### config.mk
export PLATFORM = asap7
export DESIGN_NAME = mem_port_arbiter
export DESIGN_NICKNAME = d
export VERILOG_FILES = /design/src/rtl/mem_arb_pkg.sv /design/src/rtl/mem_arb_pick.sv /design/src/rtl/mem_port_arbiter.sv
export SDC_FILE = /design/constraint.sdc
export NUM_CORES = 1
export LEC_CHECK = 0
export ABC_AREA = 1
export BUFFER_PORTS_ARGS = -buffer_cell BUFx4_ASAP7_75t_R
export CAP_MARGIN = 10
export CORE_ASPECT_RATIO = 0.7
export CORE_MARGIN = 1.5
export CORE_UTILIZATION = 49
export CORNER = BC
export CTS_BUF_LIST = BUFx8_ASAP7_75t_R
export DETAILED_ROUTE_END_ITERATION = 12
export PLACE_DENSITY = 0.83
export SLEW_MARGIN = 20
export SYNTH_ARGS = -nofsm -noshare
export SYNTH_HDL_FRONTEND = slang
export SYNTH_SLANG_ARGS = --single-unit
### constraint.sdc
# times in ps, capacitances in fF
create_clock -name clk_i -period 220 [get_ports clk_i]
set_input_delay 0 -clock clk_i [delete_from_list [all_inputs] [get_ports clk_i]]
set_output_delay 0 -clock clk_i [all_outputs]
set_load 1 [all_outputs]
### src/rtl/mem_arb_pkg.sv
// Shared types for the unified-memory port arbiter: FSM state encoding and
// grant identifiers used by the arbiter top and its winner-select logic.
package mem_arb_pkg;

    typedef enum logic [1:0] {
        IDLE  = 2'd0,
        ISSUE = 2'd1,
        RESP  = 2'd2
    } state_e;

    typedef logic gnt_t;

    localparam gnt_t GNT_I = 1'b0;
    localparam gnt_t GNT_D = 1'b1;

endpackage

### src/rtl/mem_arb_pick.sv
// Winner select for the memory port arbiter.
// Build option MEM_ARB_RR_EN: when defined, simultaneous requests are granted
// round-robin against the last grant; otherwise the D-port (older instruction)
// always wins over the I-port.
module mem_arb_pick
    import mem_arb_pkg::*;
(
    input  logic i_vld,
    input  logic d_vld,
`ifdef MEM_ARB_RR_EN
    input  gnt_t last_gnt,
`endif
    output logic any_vld,
    output gnt_t gnt
);

    // Pick a winner among the currently valid requests.
    always_comb begin
        any_vld = i_vld | d_vld;
        gnt     = GNT_I;
`ifdef MEM_ARB_RR_EN
        if (i_vld && d_vld) begin
            gnt = (last_gnt == GNT_D) ? GNT_I : GNT_D;
        end else if (d_vld) begin
            gnt = GNT_D;
        end
`else
        if (d_vld) begin
            gnt = GNT_D;
        end
`endif
    end

endmodule

### src/rtl/mem_port_arbiter.sv
// Arbiter sharing one single-port memory between the instruction-fetch port
// (read only) and the MEM-stage data port (read/write). Each transaction runs
// IDLE -> ISSUE (memory handshake) -> RESP (one-cycle ack to the winner).
// Build option MEM_ARB_RR_EN: round-robin grant on simultaneous requests with
// a last-grant register; undefined gives fixed D-over-I priority.
module mem_port_arbiter
    import mem_arb_pkg::*;
#(
    parameter int ADDR_W = 32,
    parameter int DATA_W = 32
) (
    input  logic              clk_i,
    input  logic              rst_i,
    input  logic              i_req_i,
    input  logic [ADDR_W-1:0] i_addr_i,
    input  logic              i_flush_i,
    output logic              i_ack_o,
    output logic [DATA_W-1:0] i_rdata_o,
    input  logic              d_req_i,
    input  logic              d_we_i,
    input  logic [ADDR_W-1:0] d_addr_i,
    input  logic [DATA_W-1:0] d_wdata_i,
    output logic              d_ack_o,
    output logic [DATA_W-1:0] d_rdata_o,
    output logic              if_stall_o,
    output logic              mem_stall_o,
    output logic              mem_req_o,
    output logic              mem_we_o,
    output logic [ADDR_W-1:0] mem_addr_o,
    output logic [DATA_W-1:0] mem_wdata_o,
    input  logic              mem_ack_i,
    input  logic [DATA_W-1:0] mem_rdata_i
);

    state_e            state_q;
    gnt_t              gnt_q;
    logic              cancel_q;
    logic              i_ack_q;
    logic              d_ack_q;
    logic [DATA_W-1:0] rdata_q;
`ifdef MEM_ARB_RR_EN
    gnt_t              last_q;
`endif

    logic i_vld;
    logic d_vld;
    logic any_vld;
    gnt_t pick_gnt;

    // A fetch being flushed this cycle is not a candidate for the port.
    assign i_vld = i_req_i & ~i_flush_i;
    assign d_vld = d_req_i;

    mem_arb_pick u_pick (
        .i_vld    (i_vld),
        .d_vld    (d_vld),
`ifdef MEM_ARB_RR_EN
        .last_gnt (last_q),
`endif
        .any_vld  (any_vld),
        .gnt      (pick_gnt)
    );

    // The I ack is masked by a flush arriving in the RESP cycle itself, since
    // the registered ack was already committed on the previous edge.
    assign i_ack_o     = i_ack_q & ~i_flush_i;
    assign d_ack_o     = d_ack_q;
    assign i_rdata_o   = rdata_q;
    assign d_rdata_o   = rdata_q;
    assign if_stall_o  = i_req_i & ~i_ack_o & ~i_flush_i;
    assign mem_stall_o = d_req_i & ~d_ack_o;

    // Transaction FSM: latch the winner in IDLE, hold the memory request in
    // ISSUE until acked, then pulse the winner's ack from RESP.
    always_ff @(posedge clk_i) begin
        if (!rst_i) begin
            state_q     <= IDLE;
            gnt_q       <= GNT_I;
            cancel_q    <= 1'b0;
            i_ack_q     <= 1'b0;
            d_ack_q     <= 1'b0;
            rdata_q     <= '0;
            mem_req_o   <= 1'b0;
            mem_we_o    <= 1'b0;
            mem_addr_o  <= '0;
            mem_wdata_o <= '0;
`ifdef MEM_ARB_RR_EN
            last_q      <= GNT_I;
`endif
        end else begin
            i_ack_q <= 1'b0;
            d_ack_q <= 1'b0;
            case (state_q)
                IDLE: begin
                    if (any_vld) begin
                        state_q     <= ISSUE;
                        gnt_q       <= pick_gnt;
                        mem_req_o   <= 1'b1;
                        mem_we_o    <= (pick_gnt == GNT_D) & d_we_i;
                        mem_addr_o  <= (pick_gnt == GNT_D) ? d_addr_i : i_addr_i;
                        mem_wdata_o <= (pick_gnt == GNT_D) ? d_wdata_i : '0;
`ifdef MEM_ARB_RR_EN
                        last_q      <= pick_gnt;
`endif
                    end
                end
                ISSUE: begin
                    if (gnt_q == GNT_I && i_flush_i) begin
                        cancel_q <= 1'b1;
                    end
                    if (mem_ack_i) begin
                        state_q   <= RESP;
                        rdata_q   <= mem_rdata_i;
                        mem_req_o <= 1'b0;
                        mem_we_o  <= 1'b0;
                        if (gnt_q == GNT_D) begin
                            d_ack_q <= 1'b1;
                        end else begin
                            i_ack_q <= ~(cancel_q | i_flush_i);
                        end
                    end
                end
                RESP: begin
                    state_q  <= IDLE;
                    cancel_q <= 1'b0;
                end
                default: begin
                    state_q   <= IDLE;
                    mem_req_o <= 1'b0;
                    mem_we_o  <= 1'b0;
                end
            endcase
        end
    end

endmodule

**After elaboration in Yosys (flattened, before gate mapping)**

Index checks and enable logic that the tools add are counted.

- Register bits after elaboration: 104
- Bits in latches: 0
- Memory bits (writable): 0
- Memory bits (read-only): 0
- Memories kept: 0

- $add $sub $neg: 0
- $mul: 0
- Divide/modulo/power cells: 0
- Order comparisons: 0
- Equality and inequality tests: 5
- Shift-type cells: 0
- Mux-type cells: 14
- Bitwise logic cells: 17
- Reduce and logical (&&, ||, !) cells: 10

Operators with widths:

| cell | count |
|---|---|
| 2-to-1 mux 32 bit | 2 |
| NOT 1 bit | 9 |
| AND reduction 2 bit | 4 |
| AND 1 bit | 6 |
| 2-to-1 mux 1 bit | 6 |
| inequality test 2 bit, second input constant | 3 |
| one-hot mux 1 bit (3 select lines) | 2 |
| AND reduction 3 bit | 2 |
| 2-to-1 mux 2 bit | 2 |
| one-hot mux 2 bit (2 select lines) | 1 |
| OR reduction 4 bit | 1 |
| == test 2 x 1 -> 1 bit, second input constant | 1 |
| == test 2 bit, second input constant | 1 |
| zero test 2 bit | 1 |
| OR 1 bit | 2 |
| one-hot mux 1 bit (2 select lines) | 1 |
| nonzero test 2 bit | 1 |
| logical AND 1 bit | 1 |

**Depth between registers and ports, before layout**

Gate-level depths: netlist of run 1.

- Depth in word-level cells: 5
- Depth in mapped cells: 8
- Mapped depth without buffers: 5

**Hierarchy**

From an unflattened synthesis of run 1, not the netlist that was laid out.

- Cell total of the unflattened synthesis: 642
- Area total of the unflattened synthesis: 79.344 um^2

Modules (own cells, without submodules):

| module | instances | cells each | area an instance (um^2) | sequential area each (um^2) |
|---|---|---|---|---|
| mem_port_arbiter | 1 | 638 | 79.009 | 30.326 |
| mem_arb_pick | 1 | 4 | 0.335 | 0.000 |

**Worst setup path before layout of run 1**

No wires, ideal clock.

- Path type: register -> register
- Start point: reg state_q[1]
- End point: reg mem_wdata_o[0]
- Arrival: 148.4 ps
- Slack: 56.6 ps
- Cell stages (with the launch flop): 8
- Buffers on the path: 2
- Period minus slack after synthesis: 163.4 ps
- Cell sequence: DFFHQNx1 -> NAND2x1 -> INVx1 -> NAND2x2 -> BUFx6f -> BUFx6f -> AOI22x1 -> NOR2x1

- Cells in the longest elaborated chain, start to end: 2

RTL lines:

| what | RTL line | text |
|---|---|---|
| start, declared | mem_port_arbiter.sv:35 | `state_e state_q;` |
| start signal, assigned | mem_port_arbiter.sv:77 | `state_q <= IDLE;` |
| start signal, assigned | mem_port_arbiter.sv:96 | `state_q <= ISSUE;` |
| start signal, assigned | mem_port_arbiter.sv:112 | `state_q <= RESP;` |
| zero test 2 bit | mem_port_arbiter.sv:93 | `case (state_q)` |
| AND reduction 2 bit (no source line) | - |  |
| end signal, assigned | mem_port_arbiter.sv:101 | `mem_wdata_o <= (pick_gnt == GNT_D) ? d_wdata_i : '0;` |
| end, declared | mem_port_arbiter.sv:30 | `output logic [DATA_W-1:0] mem_wdata_o,` |

Every way passes these cells.
A chain may end at the register's enable or synchronous reset.

**Final worst setup path of run 1**

- Start point: reg state_q[0]
- End point: reg mem_addr_o[22]

- Cells in the longest elaborated chain, start to end: 2

RTL lines:

| what | RTL line | text |
|---|---|---|
| zero test 2 bit | mem_port_arbiter.sv:93 |  |
| AND reduction 2 bit (no source line) | - |  |
| end signal, assigned | mem_port_arbiter.sv:100 | `mem_addr_o <= (pick_gnt == GNT_D) ? d_addr_i : i_addr_i;` |
| end, declared | mem_port_arbiter.sv:29 | `output logic [ADDR_W-1:0] mem_addr_o,` |

Every way passes these cells.

==> results of run 1 <==
==> worst max-delay path, stage by stage (launching register included) <==
cell	delay, ps
DFFHQNx1_ASAP7_75t_R	50
NAND2x2_ASAP7_75t_R	13
INVx1_ASAP7_75t_R	13
NAND2x2_ASAP7_75t_R	10
BUFx24_ASAP7_75t_R	24
AO21x1_ASAP7_75t_R	32
AOI21x1_ASAP7_75t_R	10
BUFx2_ASAP7_75t_R	14
==> layer usage <==
metal | global-route usage | routed length [um] | up-vias
M7 | 0 | 0 | -
M4 | 0.0561 | 279 | 178
M3 | 0.221 | 1200 | 531
M1 | - | - | 2807
M6 | 0 | 0 | 0
M2 | 0.219 | 740 | 3700
M5 | 0.0507 | 165 | 0
==> timing repair <==
item	4_1_cts	5_1_grt
resized for setup	0	2
hold buffers	176	129
setup endpoints to repair	0	8
endpoints found under the hold margin	102	43
==> power by group through the flow <==
stage	logic (mW)	clock network (mW)	registers [mW]
final	0.677	0.466	0.828
after global routing	0.704	0.486	0.831
after CTS	0.604	0.466	0.827
after detailed placement	0.525	0	0.850
after global placement	0.519	0	0.849
after floorplan	0.298	0	0.846
==> metrics by stage <==
step / setup slack, ps / util
2_1_floorplan: 56.6 / -
3_3_place_gp: 44.1 / 0.692
3_5_place_dp: 42.2 / 0.692
4_1_cts: 33.1 / 0.800
5_1_grt: 26.6 / 0.867
6_report: 21.7 / 0.867
==> path summary, 6_finish.rpt <==
kind | endpoint | slack [ps] | cells after the start
min reg2reg | d_rdata_o[2]$_SDFFE_PN0P_ | 36 | 1
max | mem_addr_o[22]$_SDFFE_PN0P_ | 22 | 7
max reg2reg | mem_addr_o[22]$_SDFFE_PN0P_ | 22 | 7
min | state_q[0]$_SDFFE_PN0P_ | 0.07 | 4
==> final cells by class <==
| type | count | area share |
|---|---|---|
| clock inverters | 7 | 0.00636 |
| clock buffers | 9 | 0.0130 |
| flip-flops and latches | 104 | 0.250 |
| repair buffers | 584 | 0.421 |
| well taps | 72 | 0.0173 |
| multi-input cells | 282 | 0.253 |
| inverters | 109 | 0.0398 |
==> flip-flops by register name, summed over array words and instances (netlist names), 2 cells and up <==
| register | count |
|---|---|
| state_q | 2 |
| d_rdata_o | 32 |
| mem_wdata_o | 32 |
| mem_addr_o | 32 |
==> kinds of logic after synthesis <==
family	Yosys count	share of synthesized area
compound gates	201	0.328
simple gates	81	0.101
buf+inv	179	0.147
flops	104	0.424
==> cell usage in the layout (no fill, tap or decap), types with 2 or more instances in the layout <==
cell                  synthesis  routed
BUFx2_ASAP7_75t_R            55     305
BUFx4_ASAP7_75t_R             1     268
INVx1_ASAP7_75t_R           107     107
DFFHQNx1_ASAP7_75t_R        104     103
AOI21x1_ASAP7_75t_R          99      99
NOR2x1_ASAP7_75t_R           38      38
OAI21x1_ASAP7_75t_R          36      36
AND2x2_ASAP7_75t_R           35      35
AO21x1_ASAP7_75t_R           33      33
AOI22x1_ASAP7_75t_R          32      32
BUFx8_ASAP7_75t_R             0       9
BUFx6f_ASAP7_75t_R            5       5
BUFx3_ASAP7_75t_R             8       5
INVx2_ASAP7_75t_R             1       4
NAND2x2_ASAP7_75t_R           1       3
AND3x1_ASAP7_75t_R            2       2
==> flow_summary.rst, run 1 <==
.. list-table::
   :header-rows: 1

   * - Metric
     - Value
   * - Average cell area after synthesis
     - between 0.1 and 0.15 um^2
   * - X dimension of the die
     - approximately 17 um
   * - Count of nets left with antenna violations after detail routing
     - 0
   * - Internal Pwr Total
     - ~1.4 mW
   * - Routed via count
     - approximately 7,200
   * - Prevailing post-synth register cell
     - DFFHQNx1_ASAP7_75t_R
   * - Switching pwr
     - 0.583 mW
   * - Post-synthesis instance area
     - 71.4 um^2
   * - RSZ-0062 raised after global routing
     - false
   * - Global placer's final weighted congestion
     - between 0.5 and 0.6
   * - Unique cell type count in the Yosys netlist
     - 21
   * - Floorplan core area
     - approximately 140 um^2
   * - HPWL Detailed
     - roughly 1500 um
   * - #FFs+latches synth
     - between 100 and 150
   * - Count of TritonRoute iterations in the first routing pass
     - 3
   * - Worst supply voltage drop on vdd
     - between 6000 and 7000 uV
   * - Launch instance of the worst register-to-register path
     - state_q[0]$_SDFFE_PN0P_
   * - Insertion delay to the later sink of the worst-skew pair
     - roughly 41 ps
   * - Sequential-to-total area share from yosys stat
     - 0.424
   * - Count leader, synth
     - INVx1_ASAP7_75t_R
   * - Final sum of negative setup slack
     - 0 ps
   * - Combinational share of power
     - 0.343
   * - Count of pins on the block boundary
     - between 200 and 300
   * - Post-place instance area
     - between 90 and 100 um^2
   * - Kind of critical path
     - reg -> reg
   * - Area used by multi-input combinational logic
     - about 31 um^2
   * - Number of nets in the layout
     - roughly 1,200
   * - Highest achievable clock rate
     - 5.04 GHz
   * - Endpoint arrival time on the critical path
     - roughly 230 ps
   * - Cell type with the largest total area after synthesis
     - DFFHQNx1_ASAP7_75t_R
   * - Run status
     - completed
   * - Number of I/O port buffers
     - about 270
   * - Sinks on Clock Net
     - 104
   * - Capturing element type of the critical path
     - flip-flop
   * - Cell types with the highest counts after synthesis
     - INVx1_ASAP7_75t_R, DFFHQNx1_ASAP7_75t_R, AOI21x1_ASAP7_75t_R
   * - Leading cell types by total area after synthesis
     - DFFHQNx1_ASAP7_75t_R, AOI21x1_ASAP7_75t_R, INVx1_ASAP7_75t_R, AOI22x1_ASAP7_75t_R, OAI21x1_ASAP7_75t_R
   * - Beginning of the worst hold path
     - rst_i
   * - Largest net degree at the start of global routing
     - ~70
   * - Total length of routed wires
     - 2380 um
   * - Element type at the critical path start
     - flip-flop
   * - Lkg Pwr
     - ~74 nW
   * - Final non-filler cell total
     - roughly 1,200
   * - TritonCTS clock tree
     - built
   * - Overall die height
     - 13.1 um
   * - Switching power share of the total
     - 0.296
   * - Classification of the worst-slack hold path
     - in -> reg
   * - Synthesized net count
     - 700
   * - Fraction of post-synthesis cell area in the top cell type by area
     - 0.424
   * - DRC
     - 0
   * - CTS Buffer Depth
     - 2
   * - Area occupied by registers
     - a little over 30 um^2
   * - Post-synthesis cell count
     - about 570
   * - Antenna Cells
     - 0
   * - Full die area
     - around 230 um^2
   * - Synth async-reset ratio
     - 0
   * - Hold_ws
     - between 0.06 and 0.07 ps
   * - Data required, critical path
     - around 250 ps
   * - Synth-to-layout area growth
     - 70.2%
   * - Part of the total power dissipated in sequential elements
     - 0.420
   * - Synth Warn #
     - 1
   * - Violation count after the first detailed-routing iteration
     - between 70 and 80
   * - Initial standard-cell utilization of the core
     - 0.510
   * - Cell chosen for the clock root
     - BUFx8_ASAP7_75t_R
   * - Total of max-cap violations
     - 0
   * - Final Hold Viols
     - 0
   * - Num rows
     - 36
   * - Final setup viols
     - 0
   * - Routed wire length per instance
     - roughly 2.0 um
   * - Areal power density over the cells
     - between 15,000 and 20,000 nW/um^2
   * - Number of pins with negative max-slew slack in the final report
     - 0
   * - Ratio of cells with drive above 1 in the final layout
     - 0.586
   * - Via count of the first global-routing pass
     - around 6,500
   * - Number of buffers added by the clock tree synthesis step
     - 9
   * - Htree depth
     - 3
   * - Dpl cells
     - between 800 and 900
   * - Layout fillers
     - roughly 500
   * - Final worst clock skew
     - about 2 ps
   * - Global-route wire length before repair
     - approximately 3300 um
   * - Crit path launch
     - state_q[0]$_SDFFE_PN0P_
   * - Detail-routed via count per cell
     - between 6 and 7
   * - Worst relative slew slack
     - 0.587
   * - Clk pin slew, worst setup/hold paths
     - approximately 14 ps
   * - Clock power frac
     - 0.236
   * - Sum of overflow across all layers after global routing
     - 0
   * - Slew @ Worst Pin
     - 132 ps
   * - Total design power
     - approximately 2 mW
   * - Post-route standard cell area excluding fillers
     - ~120 um^2
   * - Maximum fanout count along the critical path
     - 67
   * - Final worst-path cycle share
     - 0.901
   * - Post-layout min period
     - 198 ps
   * - Total Routing Usage GR
     - 0.111
   * - Post-CTS setup buffers
     - 0
No activity file was read; power rests on OpenSTA's default activity.
==> run 2, diff against run 1 <==
- CAP_MARGIN: 10 -> unset
- CORE_UTILIZATION: 49 -> 45
- PLACE_DENSITY: 0.83 -> 0.78
==> run 2 against run 1 <==
- the flow now finishes with violations (hold timing)
- utilization is 8.9 points lower
- largest power group unchanged
- highest routed layer unchanged
- sequential power barely moved
- clock power about the same
- non-clock buffer count fell by 15
- clock skew increased by 0.33 ps
- total power is 1.0% lower
- critical path depth unchanged
==> flow_summary.rst, run 2 (synthesis gave the netlist of run 1 again) <==
.. list-table::
   :header-rows: 1

   * - Metric
     - Value
   * - Run status
     - finished, violations left
   * - Failing checks
     - hold timing
   * - Worst flop-to-flop path endpoint
     - mem_wdata_o[0]$_SDFFE_PN0P_
   * - Final Hold Viols
     - 1
   * - Routed via count
     - 6,956
   * - Number of nets in the layout
     - around 1,200
   * - Critical-path top delay cell
     - DFFHQNx1_ASAP7_75t_R
   * - Count of TritonRoute iterations in the first routing pass
     - 4
   * - Post-CTS setup buffers
     - 0
   * - Number of pins with negative max-slew slack in the final report
     - 0
   * - Slew @ Worst Pin
     - about 120 ps
   * - Number of buffers added by the clock tree synthesis step
     - 9
   * - Final sum of negative setup slack
     - 0 ps
   * - Full die area
     - 245 um^2
   * - Floorplan core area
     - between 150 and 200 um^2
   * - Crit path launch
     - state_q[1]$_SDFFE_PN0P_
   * - Global placer's final weighted congestion
     - 0.556
   * - # resized after CTS
     - 0
   * - Detail-routed via count per cell
     - about 6.0
   * - Capturing element type of the critical path
     - flip-flop
   * - Clock power frac
     - 0.240
   * - Data required, critical path
     - ~250 ps
   * - Dpl cells
     - 851
   * - Crit path capture
     - mem_wdata_o[0]$_SDFFE_PN0P_
   * - Endpoint arrival time on the critical path
     - roughly 240 ps
   * - Insertion delay to the later sink of the worst-skew pair
     - a little over 40 ps
   * - Critical Path Max Stage Delay
     - a little under 50 ps
   * - Total design power
     - 1.95 mW
   * - Beginning of the worst hold path
     - d_wdata_i[28]
   * - Layout fillers
     - ~650
   * - Switching pwr
     - around 0.56 mW
   * - CTS Buffer Depth
     - 2
   * - Sum of overflow across all layers after global routing
     - 0
   * - Leading cell types in the layout, fill and taps excluded
     - BUFx2_ASAP7_75t_R, BUFx4_ASAP7_75t_R, INVx1_ASAP7_75t_R, DFFHQNx1_ASAP7_75t_R, AOI21x1_ASAP7_75t_R
   * - Classification of the worst-slack hold path
     - in -> reg
   * - Final setup viols
     - 0
   * - Switching power share of the total
     - 0.288
   * - Areal power density over the cells
     - between 15,000 and 20,000 nW/um^2
   * - Final worst-path cycle share
     - 0.949
   * - Via count of the first global-routing pass
     - approximately 6,400
   * - Global-route wire length before repair
     - 3150 um
   * - Violation count after the first detailed-routing iteration
     - 80
   * - Cts hold-fix bufs
     - ~180
   * - Crit path buffers/inverters
     - 3
   * - X dimension of the die
     - 18.1 um
   * - Gate family responsible for the most delay along the worst path
     - buffers and inverters
   * - Worst relative slew slack
     - 0.612
   * - RSZ-0062 raised after global routing
     - false
   * - Num rows
     - 38
   * - HPWL Detailed
     - about 1500 um
   * - Most frequent standard cell in the layout excluding fill and tap cells
     - BUFx2_ASAP7_75t_R
   * - TritonCTS clock tree
     - built
   * - Count of pins on the block boundary
     - approximately 270
   * - Htree depth
     - 3
   * - Maximum fanout count along the critical path
     - 30
   * - Sinks on Clock Net
     - about 100
   * - Count of nets left with antenna violations after detail routing
     - 0
   * - Total of max-cap violations
     - 0
   * - Element type at the critical path start
     - flip-flop
   * - Lkg Pwr
     - just over 70 nW
   * - Total length of routed wires
     - 2230 um
   * - Combinational share of power
     - 0.337
   * - Cell chosen for the clock root
     - BUFx8_ASAP7_75t_R
   * - Total Routing Usage GR
     - 0.0991
   * - Routed wire length per instance
     - ~1.9 um
   * - Largest net degree at the start of global routing
     - 38
   * - DRC
     - 0
   * - Highest achievable clock rate
     - between 4 and 5 GHz
   * - Launch instance of the worst register-to-register path
     - state_q[1]$_SDFFE_PN0P_
   * - Number of cells on the worst reg-to-reg path
     - 7
   * - Overall die height
     - roughly 14 um
   * - Worst setup slack for register-to-register paths
     - 11 ps
   * - Final non-filler cell total
     - roughly 1,200
   * - Number of I/O port buffers
     - 268
   * - Internal Pwr Total
     - 1.39 mW
   * - Synth-to-layout area growth
     - 67.9%
   * - Ratio of cells with drive above 1 in the final layout
     - 0.578
   * - Part of the total power dissipated in sequential elements
     - 0.423
   * - Series of cell instances along the critical path
     - NAND2x1 -> INVx1 -> NAND2x2 -> BUFx6f -> AOI22x1 -> BUFx2 -> NOR2x1
   * - Initial standard-cell utilization of the core
     - 0.464
   * - Kind of critical path
     - reg -> reg
   * - Number of logic stages on the critical path including buffering
     - 7
   * - Post-layout min period
     - ~210 ps
   * - Antenna Cells
     - 0
   * - Worst supply voltage drop on vdd
     - approximately 6100 uV
   * - Final worst clock skew
     - 2.33 ps
   * - Clk pin slew, worst setup/hold paths
     - 18 ps
   * - Hold_ws
     - -0.127 ps
[run 2: final cells by class]
class                   instances  area (um^2)  share of cell area
clock buffers                  10         1.75              0.0146
clock inverters                 5        0.408             0.00340
inverters                     109         4.84              0.0404
multi-input cells             282         30.7               0.256
flip-flops and latches        104         30.3               0.253
well taps                      76         2.22              0.0185
repair buffers                569         49.7               0.414
[run 2: through the flow]
stage,instance area (um^2),worst slack [ps],hold slack (ps),utilization
2_1_floorplan,71.4,56.6,2.49,-
3_3_place_gp,96.7,33.8,21.0,0.628
3_5_place_dp,96.7,31.7,21.2,0.628
4_1_cts,112,23.5,-23.1,0.725
5_1_grt,120,7.22,-0.366,0.779
6_report,120,11.1,-0.127,0.779
[run 2: worst min path at each step]
stage / endpoint / cells after the start
after global routing: mem_wdata_o[19]$_SDFFE_PN0P_ / 5
after global placement: mem_wdata_o[22]$_SDFFE_PN0P_ / 3
after floorplan: d_rdata_o[0]$_SDFFE_PN0P_ / 2
after CTS: mem_wdata_o[7]$_SDFFE_PN0P_ / 3
final: mem_wdata_o[28]$_SDFFE_PN0P_ / 5
after detailed placement: mem_wdata_o[6]$_SDFFE_PN0P_ / 3
[run 2: worst reg2reg max path: stages (launching register included)]
cell	delay [ps]
DFFHQNx1_ASAP7_75t_R	49
NAND2x1_ASAP7_75t_R	24
INVx1_ASAP7_75t_R	14
NAND2x2_ASAP7_75t_R	26
BUFx6f_ASAP7_75t_R	32
AOI22x1_ASAP7_75t_R	28
BUFx2_ASAP7_75t_R	19
NOR2x1_ASAP7_75t_R	7
[run 2: routing by layer]
metal | vias up | GRT usage | routed length [um]
M5 | 0 | 0.0434 | 159
M1 | 2776 | - | -
M7 | - | 0 | 0
M2 | 3531 | 0.195 | 731
M4 | 175 | 0.0539 | 259
M6 | 0 | 0 | 0
M3 | 474 | 0.195 | 1080
[run 2: power by group through the flow]
stage	Sequential [mW]	Combinational [mW]	Clock, mW
6_report	0.827	0.657	0.469
5_1_grt	0.830	0.686	0.493
4_1_cts	0.827	0.596	0.474
3_5_place_dp	0.849	0.519	0
3_3_place_gp	0.848	0.514	0
2_1_floorplan	0.846	0.298	0
==> run 3, diff against run 2 <==
- REMOVE_ABC_BUFFERS: unset -> 1
==> run 3 against run 2 <==
- the flow finishes with violations (setup timing)
- first-iteration DRC count up 16%
- sequential share of layout area about the same
- total power up 0.37%
==> flow_summary.rst, run 3 (synthesis gave the netlist of run 1 again) <==
.. list-table::
   :header-rows: 1

   * - Metric
     - Value
   * - Run status
     - finished, violations left
   * - Failing checks
     - setup timing
   * - Number of pins with negative max-slew slack in the final report
     - 0
   * - Lkg Pwr
     - between 70 and 80 nW
   * - M3 Routed Length
     - 1110 um
   * - Area used by multi-input combinational logic
     - between 30 and 40 um^2
   * - Kind of critical path
     - reg -> reg
   * - Highest achievable clock rate
     - 4.41 GHz
   * - Final setup viols
     - 13
   * - Series of cell instances along the critical path
     - NAND2x2 -> INVx1 -> NAND2x2 -> BUFx8 -> AO21x1 -> AOI21x1 -> BUFx2
   * - Overall die height
     - about 14 um
   * - Total Routing Usage GR
     - 0.100
   * - TritonCTS clock tree
     - built
   * - Crit-path most repeated cell
     - NAND2x2_ASAP7_75t_R
   * - Number of buffers added by the clock tree synthesis step
     - 9
   * - Most frequent standard cell in the layout excluding fill and tap cells
     - BUFx2_ASAP7_75t_R
   * - Number of I/O port buffers
     - between 200 and 300
   * - Insertion delay to the later sink of the worst-skew pair
     - ~41 ps
   * - Gate family responsible for the most delay along the worst path
     - buffers and inverters
   * - Critical-path top delay cell
     - DFFHQNx1_ASAP7_75t_R
   * - Total design power
     - 1.96 mW
   * - Antenna Cells
     - 0
   * - Share of the core filled with cells in the final layout
     - 0.778
   * - Final worst-path cycle share
     - 1.03
   * - Slew @ Worst Pin
     - 159 ps
   * - Layout fillers
     - 633
   * - X dimension of the die
     - ~18 um
   * - Hold_ws
     - 0.874 ps
   * - Num rows
     - 38
   * - Worst supply voltage drop on vdd
     - 6630 uV
   * - Data required, critical path
     - approximately 250 ps
   * - Routed via count
     - approximately 7,000
   * - Sinks on Clock Net
     - between 100 and 150
   * - Violation count after the first detailed-routing iteration
     - 93
   * - Global placer's final weighted congestion
     - 0.544
   * - Htree depth
     - 3
   * - Largest net degree at the start of global routing
     - just under 70
   * - Capturing element type of the critical path
     - flip-flop
   * - DR WL M4
     - about 230 um
   * - Post-route standard cell area excluding fillers
     - 120 um^2
   * - Total of max-cap violations
     - 0
   * - Routed wire length per instance
     - 1.96 um
   * - Post-place instance area
     - between 90 and 100 um^2
   * - Endpoint arrival time on the critical path
     - roughly 260 ps
   * - Setup WS post-layout
     - -6.67 ps
   * - Initial standard-cell utilization of the core
     - 0.464
   * - DRC
     - 0
   * - Final non-filler cell total
     - between 1,000 and 1,500
   * - CTS Buffer Depth
     - 2
   * - Classification of the worst-slack hold path
     - in -> reg
   * - Setup Slack @ Placement
     - approximately 27 ps
   * - Critical Path Max Stage Delay
     - just under 50 ps
   * - Via count of the first global-routing pass
     - 6,473
   * - Count of nets left with antenna violations after detail routing
     - 0
   * - Maximum fanout count along the critical path
     - between 60 and 70
   * - Detail-routed via count per cell
     - between 6 and 7
   * - Full die area
     - 245 um^2
   * - Cell chosen for the clock root
     - BUFx8_ASAP7_75t_R
   * - Count of TritonRoute iterations in the first routing pass
     - 3
   * - Floorplan core area
     - around 150 um^2
   * - HPWL Detailed
     - roughly 1500 um
   * - Final Hold Viols
     - 0
   * - Area occupied by registers
     - roughly 30 um^2
   * - Final worst clock skew
     - around 1.9 ps
   * - Count of pins on the block boundary
     - 269
   * - Ratio of cells with drive above 1 in the final layout
     - 0.577
   * - Post-layout min period
     - between 200 and 250 ps
   * - Routed length on M2
     - ~700 um
   * - Total length of routed wires
     - 2250 um
   * - Leading cell types in the layout, fill and taps excluded
     - BUFx2_ASAP7_75t_R, BUFx4_ASAP7_75t_R, INVx1_ASAP7_75t_R, DFFHQNx1_ASAP7_75t_R, AOI21x1_ASAP7_75t_R
   * - Sum of overflow across all layers after global routing
     - 0
   * - Number of nets in the layout
     - between 1,000 and 1,500
   * - Element type at the critical path start
     - flip-flop
   * - Clk pin slew, worst setup/hold paths
     - 15 ps
   * - Areal power density over the cells
     - 16,300 nW/um^2
   * - Worst relative slew slack
     - 0.503
   * - Synth-to-layout area growth
     - 67.8%
   * - Final sum of negative setup slack
     - -35.7 ps
   * - Dpl cells
     - roughly 850
   * - Crit path buffers/inverters
     - 3
   * - Global-route wire length before repair
     - 3150 um
run 3: cell count changes in the layout (fill, tap and decap cells not counted), sizes merged:
| cell | delta |
|---|---|
| BUF | -3 |
run 3: report_power, final:
| part | internal (mW) | switching, mW |
|---|---|---|
| registers | 0.794 | 0.0333 |
| logic | 0.378 | 0.279 |
| clock network | 0.234 | 0.240 |
run 3: layout make-up:
type	count	area share
timing repair buffer	565	0.413
multi-input combinational	282	0.256
sequential	104	0.253
inverter	109	0.0404
tap	76	0.0185
clock buffer	11	0.0161
clock inverter	5	0.00243
run 3: timing repair:
action | in CTS | in global routing
gates resized for setup | 0 | 3
endpoints found under the hold margin | 101 | 37
setup endpoints to repair | 0 | 9
setup buffers | 0 | 1
hold buffers | 174 | 112
run 3: tightest hold or removal path, cell delays in order:
cell and delay, ps:
BUFx2_ASAP7_75t_R 11, BUFx4_ASAP7_75t_R 17, BUFx2_ASAP7_75t_R 13, OAI21x1_ASAP7_75t_R 8
AOI21x1_ASAP7_75t_R 6
run 3: worst paths after layout:
kind,from,endpoint,slack [ps],cells past startpoint
hold reg to reg,d_rdata_o[16]$_SDFFE_PN0P_,d_rdata_o[16]$_SDFFE_PN0P_,36,1
setup reg to reg,state_q[0]$_SDFFE_PN0P_,mem_addr_o[29]$_SDFFE_PN0P_,-7,7
hold / removal,mem_rdata_i[26],d_rdata_o[26]$_SDFFE_PN0P_,0.9,5
setup / recovery,state_q[0]$_SDFFE_PN0P_,mem_addr_o[29]$_SDFFE_PN0P_,-7,7
run 3: metal layers:
layer  vias up  global-route usage  share of wire
M6           0                   0              0
M7           -                   0              0
M3         477               0.199           0.49
M1        2769                   -              -
M2        3497               0.194           0.31
M4         196              0.0475           0.10
M5           0              0.0529          0.088
